--- config.mk ---
export PLATFORM = ihp-sg13g2
export DESIGN_NAME = mem_arbiter
export DESIGN_NICKNAME = d
export VERILOG_FILES = /design/src/rtl/cpu_types_pkg.sv /design/src/rtl/arb_timeout.sv /design/src/rtl/mem_arbiter.sv
export SDC_FILE = /design/constraint.sdc
export NUM_CORES = 1
export LEC_CHECK = 0
export BUFFER_PORTS_ARGS = -buffer_cell sg13g2_buf_2
export CELL_PAD_IN_SITES_DETAIL_PLACEMENT = 0
export CELL_PAD_IN_SITES_GLOBAL_PLACEMENT = 1
export CORE_MARGIN = 25
export CORE_UTILIZATION = 36
export DETAILED_ROUTE_END_ITERATION = 12
export GPL_TIMING_DRIVEN = 1
export MAX_ROUTING_LAYER = Metal4
export PLACE_DENSITY = 0.86
export RECOVER_POWER = 100
export REMOVE_ABC_BUFFERS = 1
export SYNTH_ARGS = -nofsm -noshare
export SYNTH_HDL_FRONTEND = slang
export SYNTH_SLANG_ARGS = --single-unit
--- constraint.sdc ---
create_clock -name CLK -period 1 [get_ports CLK]
set_input_delay 0.1 -clock CLK [delete_from_list [all_inputs] [get_ports CLK]]
set_output_delay 0.1 -clock CLK [all_outputs]
set_load 0.02 [all_outputs]
--- src/rtl/cpu_types_pkg.sv ---
// Shared types for the memory arbiter slice.
//   ramstate_t      : RAM handshake status returned with every cycle
//   arb_state_t     : arbiter FSM states
//   word_t          : 32-bit data/address word
//   BADWORD_DEFAULT : load value substituted when an access fails or times out
package cpu_types_pkg;

  typedef logic [31:0] word_t;

  typedef enum logic [1:0] {
    FREE   = 2'd0,
    BUSY   = 2'd1,
    ACCESS = 2'd2,
    ERROR  = 2'd3
  } ramstate_t;

  typedef enum logic [2:0] {
    IDLE  = 3'd0,
    DACC  = 3'd1,
    IACC  = 3'd2,
    DRESP = 3'd3,
    IRESP = 3'd4
  } arb_state_t;

  localparam word_t BADWORD_DEFAULT = 32'hBAD1BAD1;

endpackage

--- src/rtl/arb_timeout.sv ---
// Access-duration counter for the memory arbiter.
// Ports:
//   CLK, nRST : clock, asynchronous active-low reset
//   clear     : forces the count back to zero (arbiter idle)
//   enable    : counts one cycle spent in an access state
//   expired   : count has reached TIMEOUT-1, i.e. this is the last allowed access cycle
module arb_timeout #(
  parameter int unsigned TIMEOUT = 16
) (
  input  logic CLK,
  input  logic nRST,
  input  logic clear,
  input  logic enable,
  output logic expired
);

  localparam logic [7:0] LAST = 8'(TIMEOUT - 1);

  logic [7:0] count_q, count_d;

  // Saturates at 255 rather than wrapping; in practice the arbiter leaves the
  // access state at LAST so the ceiling is never reached.
  always_comb begin
    count_d = count_q;
    if (clear) begin
      count_d = '0;
    end else if (enable && (count_q != 8'hFF)) begin
      count_d = count_q + 8'd1;
    end
  end

  always_ff @(posedge CLK or negedge nRST) begin
    if (!nRST) begin
      count_q <= '0;
    end else begin
      count_q <= count_d;
    end
  end

  assign expired = (count_q == LAST);

endmodule

--- src/rtl/mem_arbiter.sv ---
// Registered arbiter between instruction-fetch and data ports and one RAM port.
// Only one request is in flight; data requests win over fetches. RAM-side
// outputs come straight from flops so the RAM sees stable address/data/enables
// for the whole access, and a hung RAM is turned into a BADWORD error response.
// Ports:
//   CLK, nRST              : clock, asynchronous active-low reset
//   iREN, iaddr            : fetch request / word address (held until iwait drops)
//   iwait, iload           : fetch pending / fetched word
//   dREN, dWEN             : data read / write request (held until dwait drops)
//   daddr, dstore          : data address / write data
//   dwait, dload           : data pending / read data
//   memREN, memWEN         : RAM enables
//   memaddr, memstore      : RAM address / write data
//   ramload, ramstate      : RAM read data / handshake status
//   merr                   : sticky error flag, cleared only by reset
//
// state | meaning
// ------+---------------------------------------------------------------
// IDLE  | no access in flight; next request is captured here
// DACC  | data access on the RAM, waiting for ACCESS/ERROR/timeout
// IACC  | fetch access on the RAM, waiting for ACCESS/ERROR/timeout
// DRESP | data response cycle: dwait low for exactly this cycle
// IRESP | fetch response cycle: iwait low for exactly this cycle
module mem_arbiter
  import cpu_types_pkg::*;
#(
  parameter int unsigned TIMEOUT = 16,
  parameter word_t       BADWORD = BADWORD_DEFAULT
) (
  input  logic        CLK,
  input  logic        nRST,
  input  logic        iREN,
  input  logic [31:0] iaddr,
  output logic        iwait,
  output logic [31:0] iload,
  input  logic        dREN,
  input  logic        dWEN,
  input  logic [31:0] daddr,
  input  logic [31:0] dstore,
  output logic        dwait,
  output logic [31:0] dload,
  output logic        memREN,
  output logic        memWEN,
  output logic [31:0] memaddr,
  output logic [31:0] memstore,
  input  logic [31:0] ramload,
  input  logic [1:0]  ramstate,
  output logic        merr
);

  arb_state_t state_q, state_d;
  word_t      req_addr_q, req_addr_d;
  word_t      req_store_q, req_store_d;
  logic       req_write_q, req_write_d;
  logic       mem_ren_q, mem_ren_d;
  logic       mem_wen_q, mem_wen_d;
  word_t      iload_q, iload_d;
  word_t      dload_q, dload_d;
  logic       merr_q, merr_d;

  ramstate_t  ram_st;
  logic       tmo_clear, tmo_enable, tmo_expired;
  logic       in_access;

  assign ram_st     = ramstate_t'(ramstate);
  assign in_access  = (state_q == DACC) || (state_q == IACC);
  // IDLE always precedes an access state, so clearing there gives a zero
  // count on the first access cycle.
  assign tmo_clear  = (state_q == IDLE);
  assign tmo_enable = in_access;

  arb_timeout #(
    .TIMEOUT (TIMEOUT)
  ) u_timeout (
    .CLK     (CLK),
    .nRST    (nRST),
    .clear   (tmo_clear),
    .enable  (tmo_enable),
    .expired (tmo_expired)
  );

  always_comb begin
    state_d     = state_q;
    req_addr_d  = req_addr_q;
    req_store_d = req_store_q;
    req_write_d = req_write_q;
    mem_ren_d   = 1'b0;
    mem_wen_d   = 1'b0;
    iload_d     = iload_q;
    dload_d     = dload_q;
    merr_d      = merr_q;

    unique case (state_q)
      IDLE: begin
        // A simultaneous read and write request is served as a write.
        if (dWEN || dREN) begin
          state_d     = DACC;
          req_addr_d  = daddr;
          req_store_d = dstore;
          req_write_d = dWEN;
          mem_wen_d   = dWEN;
          mem_ren_d   = !dWEN;
        end else if (iREN) begin
          state_d     = IACC;
          req_addr_d  = iaddr;
          req_write_d = 1'b0;
          mem_ren_d   = 1'b1;
        end
      end

      DACC, IACC: begin
        mem_ren_d = mem_ren_q;
        mem_wen_d = mem_wen_q;
        // ACCESS is honoured even on the last allowed cycle.
        if (ram_st == ACCESS) begin
          if (!req_write_q) begin
            if (state_q == DACC) dload_d = ramload;
            else                 iload_d = ramload;
          end
          state_d   = (state_q == DACC) ? DRESP : IRESP;
          mem_ren_d = 1'b0;
          mem_wen_d = 1'b0;
        end else if ((ram_st == ERROR) || tmo_expired) begin
          if (!req_write_q) begin
            if (state_q == DACC) dload_d = BADWORD;
            else                 iload_d = BADWORD;
          end
          merr_d    = 1'b1;
          state_d   = (state_q == DACC) ? DRESP : IRESP;
          mem_ren_d = 1'b0;
          mem_wen_d = 1'b0;
        end
      end

      DRESP, IRESP: begin
        state_d = IDLE;
      end

      default: begin
        state_d = IDLE;
      end
    endcase
  end

  always_ff @(posedge CLK or negedge nRST) begin
    if (!nRST) begin
      state_q     <= IDLE;
      req_addr_q  <= '0;
      req_store_q <= '0;
      req_write_q <= 1'b0;
      mem_ren_q   <= 1'b0;
      mem_wen_q   <= 1'b0;
      iload_q     <= '0;
      dload_q     <= '0;
      merr_q      <= 1'b0;
    end else begin
      state_q     <= state_d;
      req_addr_q  <= req_addr_d;
      req_store_q <= req_store_d;
      req_write_q <= req_write_d;
      mem_ren_q   <= mem_ren_d;
      mem_wen_q   <= mem_wen_d;
      iload_q     <= iload_d;
      dload_q     <= dload_d;
      merr_q      <= merr_d;
    end
  end

  assign memREN   = mem_ren_q;
  assign memWEN   = mem_wen_q;
  assign memaddr  = req_addr_q;
  assign memstore = req_store_q;
  assign iload    = iload_q;
  assign dload    = dload_q;
  assign merr     = merr_q;

  // Wait follows the request line except during that port's response cycle.
  assign iwait = iREN && (state_q != IRESP);
  assign dwait = (dREN || dWEN) && (state_q != DRESP);

endmodule

## Yosys cells after proc, flatten, opt, wreduce, memory -nomap -nowiden

Cells that the tools add are included.

- Output and inout bits: 133
- Memories kept: 0
- Register bits after elaboration: 143
- ROM bits: 0
- Latch bits: 0
- RAM bits: 0
- Word-level logic and storage cells: 77

- Bitwise gates (word level): 1
- Shift-type cells: 0
- Equal/unequal tests: 16
- Div/mod/pow operators: 0
- $mul: 0
- $add $sub $neg: 1
- Reduce and logical (&&, ||, !) cells: 18
- $lt $le $gt $ge: 0
- Muxes and demuxes: 31

Operators with widths:

| operator | count |
|---|---|
| 32-bit two-way mux | 14 |
| 8-bit two-way mux | 2 |
| 3-bit two-way mux | 5 |
| 2-bit != test (second input constant) | 6 |
| 6-bit AND reduction | 2 |
| 8-bit by 1-bit adder with 8-bit output (second input constant) | 1 |
| 8-bit by 4-bit equality test with 1-bit output (second input constant) | 1 |
| 8-bit != test (second input constant) | 1 |
| 1-bit two-way mux | 7 |
| 3-bit by 2-bit != test with 1-bit output (second input constant) | 2 |
| 3-bit != test (second input constant) | 2 |
| 3-bit one-hot mux with 2 select lines | 1 |
| 2-bit AND reduction | 3 |
| 2-bit nonzero test | 3 |
| 2-bit equality test (second input constant) | 2 |
| 1-bit one-hot mux with 2 select lines | 2 |
| 3-bit by 1-bit equality test with 1-bit output (second input constant) | 1 |
| 3-bit by 2-bit equality test with 1-bit output (second input constant) | 1 |
| 1-bit logical AND | 3 |
| 3-bit logical NOT | 1 |
| 1-bit logical OR | 3 |
| 3-bit AND reduction | 1 |
| 2-bit OR reduction | 1 |
| 1-bit logical NOT | 1 |
| 1-bit inverter | 1 |

## Longest topological paths before layout

Gate-level depths: netlist (run 1).

- Depth after elaboration: 5
- Gate-level depth with buffers: 8
- Gate-level depth less buffers: 4

## Cells and area by module

From an unflattened synthesis (run 1), not the netlist that was laid out.

- Cells, all modules: 517
- Area, all modules: 11625.3 µm²

By module, submodules not included:

| module | area each (µm²) | cells each | instances |
|---|---|---|---|
| mem_arbiter | 10863.3 | 472 | 1 |
| arb_timeout | 762.0 | 45 | 1 |

## Least setup slack after synthesis (run 1)

OpenSTA, ideal clock, no wires.

- Kind: reg-to-reg
- Start: reg state_q[1]
- End: reg iload_q[13] (netlist: iload[13])
- Data arrival time: 0.896 ns
- Setup time: 0.128 ns
- Path buffers: 4
- Stages on the path, launching flop included: 9
- Slack: -0.023 ns
- Cell sequence: dfrbpq_1 -> buf_8 -> inv_2 -> nor4_2 -> buf_16 -> nand2_2 -> buf_8 -> buf_16 -> a22oi_1

- Word-level cells in the longest chain between the ends: 3
- Elaborated cells on any way between the ends: 6
- Those cells by class: 4 x eq/ne; 2 x reduce/logical

RTL lines:

| element | RTL line | source |
|---|---|---|
| start: declaration | mem_arbiter.sv:51 | `arb_state_t state_q, state_d;` |
| start signal: assignment | mem_arbiter.sv:157 | `state_q <= state_d;` |
| 3-bit by 1-bit equality test with 1-bit output or 3-bit by 2-bit equality test with 1-bit output (tied branches) | mem_arbiter.sv:93, mem_arbiter.sv:117, mem_arbiter.sv:125 |  |
| 2-bit != test (no source line) or 2-bit OR reduction (tied branches) | - |  |
| 6-bit AND reduction (no source line) (*) | - |  |
| end signal: assignment | mem_arbiter.sv:163 | `iload_q <= iload_d;` |
| end: declaration | mem_arbiter.sv:57 | `word_t iload_q, iload_d;` |

Mark *: on every way between the ends. The rest lies on a longest branch, timed or not.
A chain may end at the register's enable or synchronous reset.

## Worst setup path after layout (run 1)

- Start: reg state_q[1]
- End: out iwait

- Word-level cells in the longest chain between the ends: 2

RTL lines:

| element | RTL line | source |
|---|---|---|
| 3-bit != test | mem_arbiter.sv:178 | `assign iwait = iREN && (state_q != IRESP);` |
| 1-bit logical AND | mem_arbiter.sv:178 |  |
| end: declaration | mem_arbiter.sv:34 | `output logic iwait,` |

Every way passes these cells.

==> results of run 1 <==
-- worst paths after layout --
path / cells past startpoint / from / end
max: 4 / state_q[1] / iwait
min: 3 / dREN / state_q[0]
min reg2reg: 2 / memaddr[7] / memaddr[7]
min in group asynchronous: 2 / nRST / memstore[0]
max reg2reg: 6 / state_q[0] / memstore[0]
max in group asynchronous: 4 / nRST / iload[11]
-- critical path, delay by kind of cell, from the launching register on --
kind	cells	cell delay [ps]
flops	1	210
buf+inv	2	220
simple gates	1	40
compound gates	1	80
-- metrics by stage --
step	instance area, um^2	setup WS [ps]	std cells
global route	18920	-103.1	1153
floorplan	10850	-1179	543
CTS	18490	-45.07	1130
detailed placement	14560	-61.69	932
global placement	14560	-54.20	932
finish	18920	-17.83	1153
-- power groups by stage --
| stage | combinational (uW) | clock (uW) | sequential [uW] |
|---|---|---|---|
| 2_1_floorplan | 2320 | 0 | 13200 |
| 3_3_place_gp | 7290 | 0 | 11900 |
| 3_5_place_dp | 7420 | 0 | 12000 |
| 4_1_cts | 8270 | 6900 | 12000 |
| 5_1_grt | 9350 | 7200 | 12200 |
| 6_report | 8680 | 6830 | 12000 |
-- layout make-up --
| type | instances | share of cell area, % |
|---|---|---|
| clock buffers | 49 | 7.948 |
| clock inverters | 15 | 0.4314 |
| inverters | 40 | 1.179 |
| multi-input cells | 360 | 19.63 |
| flip-flops and latches | 143 | 37.07 |
| repair buffers | 546 | 33.75 |
-- metal layers --
metal	part of all wire, %	wire [um]
Metal2	52	18190
Metal3	45	15820
Metal4	2.2	764
Metal5	0	0
-- layout by cell type, fill, tap and decap left out, types with 2 or more instances in the layout --
| cell | count |
|---|---|
| a22oi_1 | 37 |
| nand2_2 | 12 |
| nor2_2 | 6 |
| nor2_1 | 20 |
| or2_1 | 2 |
| and4_1 | 4 |
| buf_1 | 204 |
| buf_2 | 170 |
| nor2b_1 | 32 |
| inv_1 | 54 |
| dlygate4sd3_1 | 124 |
| and3_1 | 2 |
| dfrbpq_2 | 5 |
| nand2b_1 | 3 |
| o21ai_1 | 91 |
| a21oi_2 | 2 |
| nand3_1 | 4 |
| nor4_2 | 3 |
| a21oi_1 | 38 |
| mux2_1 | 32 |
| buf_8 | 63 |
| nand2_1 | 45 |
| nor3_1 | 7 |
| buf_4 | 6 |
| buf_16 | 28 |
| nor3_2 | 6 |
| nand4_1 | 3 |
| dfrbpq_1 | 138 |
-- timing repair --
item | 4_1_cts | 5_1_grt
cloned | 0 | 0
endpoints found under the hold margin | 132 | 3
endpoints found under the setup margin | 97 | 129
pin swaps | 21 | 82
setup buffers | 11 | 24
hold buffers | 123 | 2
resized for setup | 39 | 71
-- state kept, by name (all words and copies together), names as in the netlist --
register	flops
memREN	1
state_q	3
req_write_q	1
iload	32
dload	32
memstore	32
merr	1
memaddr	32
u_timeout.count_q	8
memWEN	1
-- logic make-up after synthesis --
group | count (synthesis) | synth area share [%]
AOI/OAI and AO/OA | 171 | 14.15
DFF | 143 | 60.56
muxes | 32 | 5.019
and+or+nand+nor | 156 | 12.06
xor gates and xnor gates | 1 | 0.1255
buffers and inverters | 87 | 8.078
==> metrics, run 1 <==
post-synthesis register bit count 143; GRT Util Overall 11.79%; synth-to-layout area growth 63.58%; Worst path max stage delay 210 ps; Die ar. 52560 um^2; GPL Wtd Cong 0.7559; core box area 31720 um^2; power share of the combinational group 31.6%; worst hold path class in -> reg; CTS clk-pin slew, worst paths 30 ps; share of cells above drive strength 1 26.63%; max-fanout violation count 1; Initial Utilization 36.47%; worst-margin pin slew 269.6 ps; global-route wire length before repair 50040 um; Inserted Diodes 0; clk buf depth 3; Num CTS Buffers 49; Worst-Skew Late Latency 370 ps; antenna violations before repair 0; P_leak 0.9899 uW; post-route setup slack -17.83 ps; cells along the critical path buf_2, nor2_2, a21oi_1, buf_2; H-Tree Depth 5; Seq/Total Area, Yosys 60.56%; footprint of the multi-input gates 3714 um^2; Pre-antenna DRT Iters 4; fin crit share 101.8%; clock sinks 143; crit path kind reg -> out; worst reg2reg setup slack -20 ps; number of different library cells in the post-synthesis netlist 37; Slew Viols, Final 0; hpwl dp 24340 um; relative slew slack 89.25%; Mapped Cells 590; CTS tree done; Sequential cell area 7014 um^2; initial drt markers 278; most common cell in the netlist dfrbpq_1; Routed WL 34770 um; vias per cell 5.541; Critical Path Source Type flip-flop; final net count 1275; grt Metal4 use 0.06744%; maximum fanout along the worst path 4; Detail Route Antenna Nets 0; top cells by area, synth dfrbpq_1, o21ai_1, mux2_1; Via Count 6389; status finished, violations left; Seq pwr share 43.6%; area leader, netlist dfrbpq_1; fmax 982.5 MHz; Hold Fails Final Rpt 0; Syn. warnings 1; syn avg cell area 19.61 um^2; Metal3 global-route usage 13.90%; gr busiest metal Metal2; Root Driver buf_8; CP arrival 920 ps; top cell type's share of synthesized area 60.56%; CP max-delay cell dfrbpq_2; post-layout min period 1018 ps; wire per inst 30.16 um; Metal2 Resource Use GR 20.81%; Crit path top cell by count buf_2; MaxCap Viol Count 0; Synth Cell Area 11570 um^2; tap cell instance count 0; Clk pwr share 24.8%; DRC 0; power density cells 1452 nW/um^2; Sw Ratio 27.17%; total power 27480 uW; fill count 1619; Internal 20010 uW; I/O pin total 268; Util after Layout 59.65%; Setup Skew 14.47 ps; endpoint type of the worst setup path primary output; Post-synth top cells dfrbpq_1, o21ai_1, nand2_1; die width 229.3 um; CP required 900 ps; RSZ-0062 raised after global routing yes; grt ovf 0; Setup TNS Final -139.9 ps; net switching power figure 7468 uW; WHS 1.901 ps; row count 47; Final setup viols 21; Port Buffers 267; pin count of the biggest net entering global routing 17; ys flop type dfrbpq_1; failing checks fanout limit, setup timing; Die Height 229.3 um; vias in the first global route 6741; Peak VDD IR 18.79 mV
Note: power is estimated with default switching activity, not from simulation.
==> run 2: changes to the inputs <==
--- a/config.mk
+++ b/config.mk
@@ -10,9 +10,9 @@
 export CELL_PAD_IN_SITES_GLOBAL_PLACEMENT = 1
 export CORE_MARGIN = 25
 export CORE_UTILIZATION = 36
+export CTS_BUF_LIST = sg13g2_buf_8
 export DETAILED_ROUTE_END_ITERATION = 12
 export GPL_TIMING_DRIVEN = 1
-export MAX_ROUTING_LAYER = Metal4
 export PLACE_DENSITY = 0.86
 export RECOVER_POWER = 100
 export REMOVE_ABC_BUFFERS = 1
==> metrics, run 2 (synthesis gave the netlist of run 1 again) <==
Peak VDD IR 12.50 mV (-33%); worst reg2reg setup slack -30 ps (about the same); RSZ-0062 raised after global routing yes; Die Height 229.3 um (unchanged); P_leak 1.049 uW (+5.9%); Worst path max stage delay 200 ps (about the same); fin crit share 103.1% (+1.3 points); Hold Fails Final Rpt 0 (unchanged); pin count of the biggest net entering global routing 17 (unchanged); reg2reg end dload[3]; Die ar. 52560 um^2 (unchanged); tap cell instance count 0 (unchanged); crit path kind reg -> reg; row count 47 (unchanged); Pre-antenna DRT Iters 4 (unchanged); MaxCap Viol Count 0 (unchanged); R2R depth 6 (unchanged); most common cell after layout, fill and taps aside buf_1; GPL Wtd Cong 0.6095 (-19%); CP required 1180 ps (+280 ps); Worst-Skew Late Latency 300 ps (-70 ps); placed cells 932 (unchanged); clk buf depth 3 (unchanged); vias in the first global route 6383 (-5.3%); worst-margin pin slew 239.2 ps (-30.47 ps); Critical Path Source Type flip-flop; GRT Util Overall 8.021% (-3.8 points); CTS tree done; CP delay by family, top compound AO/OA/AOI/OAI gates; core box area 31720 um^2 (unchanged); Buf+Inv Stages, Crit Path 2 (unchanged); total power 25730 uW (-6.4%); Final setup viols 16 (-24%); initial drt markers 197 (-29%); post-route setup slack -30.61 ps (-12.78 ps); max-fanout violation count 1 (unchanged); vias per cell 5.462 (-1.4%); I/O pin total 268 (unchanged); die width 229.3 um (unchanged); Setup Skew 6.038 ps (-8.435 ps); sink of the worst hold path memWEN; Hold Path Depth 3 (unchanged); Setup WS pre-CTS -61.69 ps (unchanged); global-route wire length before repair 46800 um (-6.5%); worst hold path class in -> reg; Setup TNS Final -198.3 ps (-58.41 ps); cells along the critical path nor4_2, a21oi_2, buf_2, buf_8, o21ai_1, o21ai_1; clock sinks 143 (unchanged); Initial Utilization 36.47% (unchanged); power density cells 1489 nW/um^2 (+2.6%); Port Buffers 267 (unchanged); Root Driver buf_8; Crit path top cell by count o21ai_1; CP arrival 1210 ps (+290 ps); fill count 1746 (+7.8%); status finished, violations left; hold path start dWEN; final std cells w/o fill 1083 (-6.1%); hpwl dp 24340 um (unchanged); Inserted Diodes 0 (unchanged); DRC 0 (unchanged); share of cells above drive strength 1 26.78% (+0.15 points); Num CTS Buffers 49 (unchanged); CP max-delay cell nor4_2; antenna violations before repair 0 (unchanged); post-layout min period 1031 ps (+12.78 ps); worst r2r src u_timeout.count_q[5]; Slew Viols, Final 0 (unchanged); final net count 1205 (-5.5%); Routed WL 32280 um (-7.2%); endpoint type of the worst setup path flip-flop; wire per inst 29.81 um (-1.2%); H-Tree Depth 5 (unchanged); synth-to-layout area growth 49.33%; grt ovf 0 (unchanged); CTS clk-pin slew, worst paths 30 ps (about the same); fmax 970.3 MHz (-1.2%); relative slew slack 90.46% (+1.2 points); Detail Route Antenna Nets 0 (unchanged); Util after Layout 54.46% (-5.2 points); maximum fanout along the worst path 6 (+2); failing checks fanout limit, setup timing; Via Count 5915 (-7.4%); commonest non-fill, non-tap cells in the layout buf_1, buf_2, dfrbpq_1, o21ai_1, buf_8
-- run 2: cell types whose count changed in the layout (fill, tap and decap cells not counted), moves of 3 or more --
cell / previous run / this run
buf_1: 204 / 214
buf_16: 28 / 10
buf_2: 170 / 156
buf_4: 6 / 16
buf_8: 63 / 69
dlygate4sd3_1: 124 / 60
nand2_1: 45 / 41
nand2_2: 12 / 16
nor3_1: 7 / 10
nor3_2: 6 / 3
-- run 2: routing by layer --
layer | track usage, % | routed length (um) | vias to the layer above | part of all wire, %
Metal5 | 0 | 0 | - | 0
Metal4 | 0 | 504 | 0 | 1.6
Metal3 | 13.45 | 15230 | 70 | 47
Metal2 | 19.20 | 16550 | 2726 | 51
Metal1 | - | - | 3119 | -
-- run 2: final cells by class --
cell class                 instances  area [um^2]  area share [%]
timing repair buffer             476         5106           29.56
clock inverter                    15        81.65          0.4726
multi-input combinational        360         3698           21.41
inverter                          40        219.5           1.271
sequential                       143         7014           40.60
clock buffer                      49         1156           6.690
-- run 2: how the worst max path moves through the flow --
stage	start	to	cells past startpoint
after global placement	state_q[2]	memaddr[25]	6
final	u_timeout.count_q[5]	dload[3]	6
after detailed placement	state_q[2]	memaddr[25]	6
after floorplan	iREN	memaddr[0]	4
after global routing	u_timeout.count_q[5]	iload[20]	5
after CTS	state_q[0]	memaddr[10]	6
-- run 2: tightest hold or removal path, stage by stage --
cell	delay (ps)
buf_2	90
nand2_1	40
nand2_1	40
-- run 2: timing repair --
| action | 4_1_cts | 5_1_grt |
|---|---|---|
| hold buffers | 59 | 1 |
| setup buffers | 11 | 19 |
| pin swaps | 28 | 62 |
| setup endpoints to repair | 90 | 134 |
| hold endpoints to repair | 69 | 1 |
| gates resized for setup | 35 | 54 |
-- run 2: stage by stage --
| step | area, um^2 | hold slack [ps] |
|---|---|---|
| after global routing | 17270 | 1.875 |
| after detailed placement | 14560 | 276.6 |
| after CTS | 17100 | 1.025 |
| after floorplan | 10850 | 193.5 |
| final | 17270 | 12.75 |
| after global placement | 14560 | 271.1 |
-- run 2: power by group --
part | internal (uW) | total [uW] | switching (uW)
clock network | 3620 | 5490 | 1860
registers | 11100 | 12000 | 863
logic | 3830 | 8280 | 4440
total | 18600 | 25700 | 7170
==> run 3: changes to the inputs <==
--- a/config.mk
+++ b/config.mk
@@ -8,7 +8,7 @@
 export BUFFER_PORTS_ARGS = -buffer_cell sg13g2_buf_2
 export CELL_PAD_IN_SITES_DETAIL_PLACEMENT = 0
 export CELL_PAD_IN_SITES_GLOBAL_PLACEMENT = 1
-export CORE_MARGIN = 25
+export CORE_MARGIN = 20
 export CORE_UTILIZATION = 36
 export CTS_BUF_LIST = sg13g2_buf_8
 export DETAILED_ROUTE_END_ITERATION = 12
==> metrics, run 3 (synthesis gave the netlist of run 1 again) <==
status finished, violations left; failing checks fanout limit, setup timing; clk buf depth 3 (unchanged); Hold Path Depth 3 (unchanged); Hold Fails Final Rpt 0 (unchanged); fill count 1662 (-4.8%); reg2reg end iload[7]; final std cells w/o fill 1081 (-0.18%); I/O pin total 268 (unchanged); die width 219.3 um (-4.4%); power density cells 1479 nW/um^2 (-0.68%); tap cell instance count 0 (unchanged); clock sinks 143 (unchanged); hold path start ramload[31]; Via Count 5879 (-0.61%); wire per inst 28.60 um (-4.0%); H-Tree Depth 5 (unchanged); worst r2r src u_timeout.count_q[7]; final instance area 17390 um^2 (+0.65%); CP required 1170 ps (about the same); R2R depth 5 (-1); Routed WL 30920 um (-4.2%); antenna violations before repair 0 (unchanged); GPL Wtd Cong 0.6131 (+0.59%); CP arrival 1190 ps (-20 ps); footprint of the multi-input gates 3707 um^2 (+0.25%); Detail Route Antenna Nets 0 (unchanged); worst hold path class in -> reg; synth-to-layout area growth 50.30%; Final setup viols 26 (+10); Num CTS Buffers 49 (unchanged); Critical Path Source Type flip-flop; most common cell after layout, fill and taps aside buf_1; DRC 0 (unchanged); routed wl Metal4 330 um (-35%); fin crit share 102.0% (-1.0 points); CTS clk-pin slew, worst paths 30 ps (about the same); worst-margin pin slew 286.1 ps (+46.91 ps); Sequential cell area 7014 um^2 (unchanged); core box area 31130 um^2 (-1.9%); GRT Util Overall 8.351% (+0.33 points); grt ovf 0 (unchanged); Die ar. 48070 um^2 (-8.5%); Die Height 219.3 um (-4.4%); Pre-antenna DRT Iters 6 (+2); share of cells above drive strength 1 26.83% (+0.050 points); row count 46 (-2.1%); post-route setup slack -20.15 ps (+10.46 ps); relative slew slack 88.59% (-1.9 points); placed cells 927 (-0.54%); post-layout min period 1020 ps (-10.46 ps); fmax 980.3 MHz (+1.0%); worst reg2reg setup slack -20 ps (about the same); sink of the worst hold path dload[31]; Inserted Diodes 0 (unchanged); pin count of the biggest net entering global routing 17 (unchanged); P_leak 1.012 uW (-3.5%); vias in the first global route 6221 (-2.5%); Peak VDD IR 14.12 mV (+13%); Worst-Skew Late Latency 300 ps (about the same); MaxCap Viol Count 0 (unchanged); maximum fanout along the worst path 4 (-2); hpwl dp 22920 um (-5.8%); Setup Skew 5.250 ps (-0.7876 ps); Setup WS pre-CTS -216.3 ps (-154.6 ps); WHS 24.77 ps (+12.01 ps); max-fanout violation count 1 (unchanged); Port Buffers 267 (unchanged); Util after Layout 55.85% (+1.4 points); RSZ-0062 raised after global routing yes; routed wl Metal3 14740 um (-3.2%); final net count 1203 (-0.17%); CTS tree done; Root Driver buf_8; vias per cell 5.438 (-0.42%); Initial Utilization 37.16% (+0.69 points); Slew Viols, Final 0 (unchanged); commonest non-fill, non-tap cells in the layout buf_1, buf_2, dfrbpq_1, o21ai_1, buf_8; global-route wire length before repair 45320 um (-3.2%); crit path kind reg -> reg; initial drt markers 184 (-6.6%); endpoint type of the worst setup path flip-flop; placed inst area 14650 um^2 (+0.67%); routed length on Metal2 15850 um (-4.3%)
==> run 3: per-layer routing <==
metal	track usage [%]	part of all wire (%)	up-vias
Metal2	19.63	51	2685
Metal5	0	0.0032	-
Metal4	0	1.1	2
Metal1	-	-	3114
Metal3	14.32	48	78
==> run 3: through the flow <==
stage               setup TNS (ps)  total power (uW)
floorplan                   -85590             15500
global placement            -735.0             19240
detailed placement           -4914             19450
CTS                              0             25260
global route                 -4167             26930
finish                      -179.5             25720
==> run 3: cell type report <==
cell class	count	area share (%)
sequential	143	40.34
timing repair buffer	474	29.96
multi-input combinational	360	21.32
clock buffer	49	6.647
inverter	40	1.263
clock inverter	15	0.4696
==> run 3: critical path, stage by stage, from the launching register on <==
cell and delay (ps):
dfrbpq_2 190, nor4_2 200, a21o_2 190, nand2_2 90, buf_2 120, a22oi_1 90
==> run 3: how the worst max path moves through the flow <==
stage / start / to / slack, ps / depth (start not counted)
floorplan: iREN / memaddr[0] / -1180 / 4
global placement: state_q[0] / memaddr[25] / -30 / 6
detailed placement: state_q[0] / iload[13] / -220 / 6
CTS: state_q[0] / memaddr[0] / 1 / 6
global route: u_timeout.count_q[7] / dload[12] / -90 / 5
finish: u_timeout.count_q[7] / iload[7] / -20 / 5
==> run 3: what timing repair did <==
action / 4_1_cts / 5_1_grt
cloned: 0 / 0
hold endpoints to repair: 72 / 4
setup endpoints to repair: 99 / 126
pin swaps: 8 / 46
hold buffers: 62 / 4
gates resized for setup: 13 / 71
setup buffers: 7 / 18
==> run 3: power breakdown <==
part	switching, uW	total [uW]	internal (uW)
clock	1870	5490	3620
sequential	889	12000	11100
combinational	4380	8240	3860
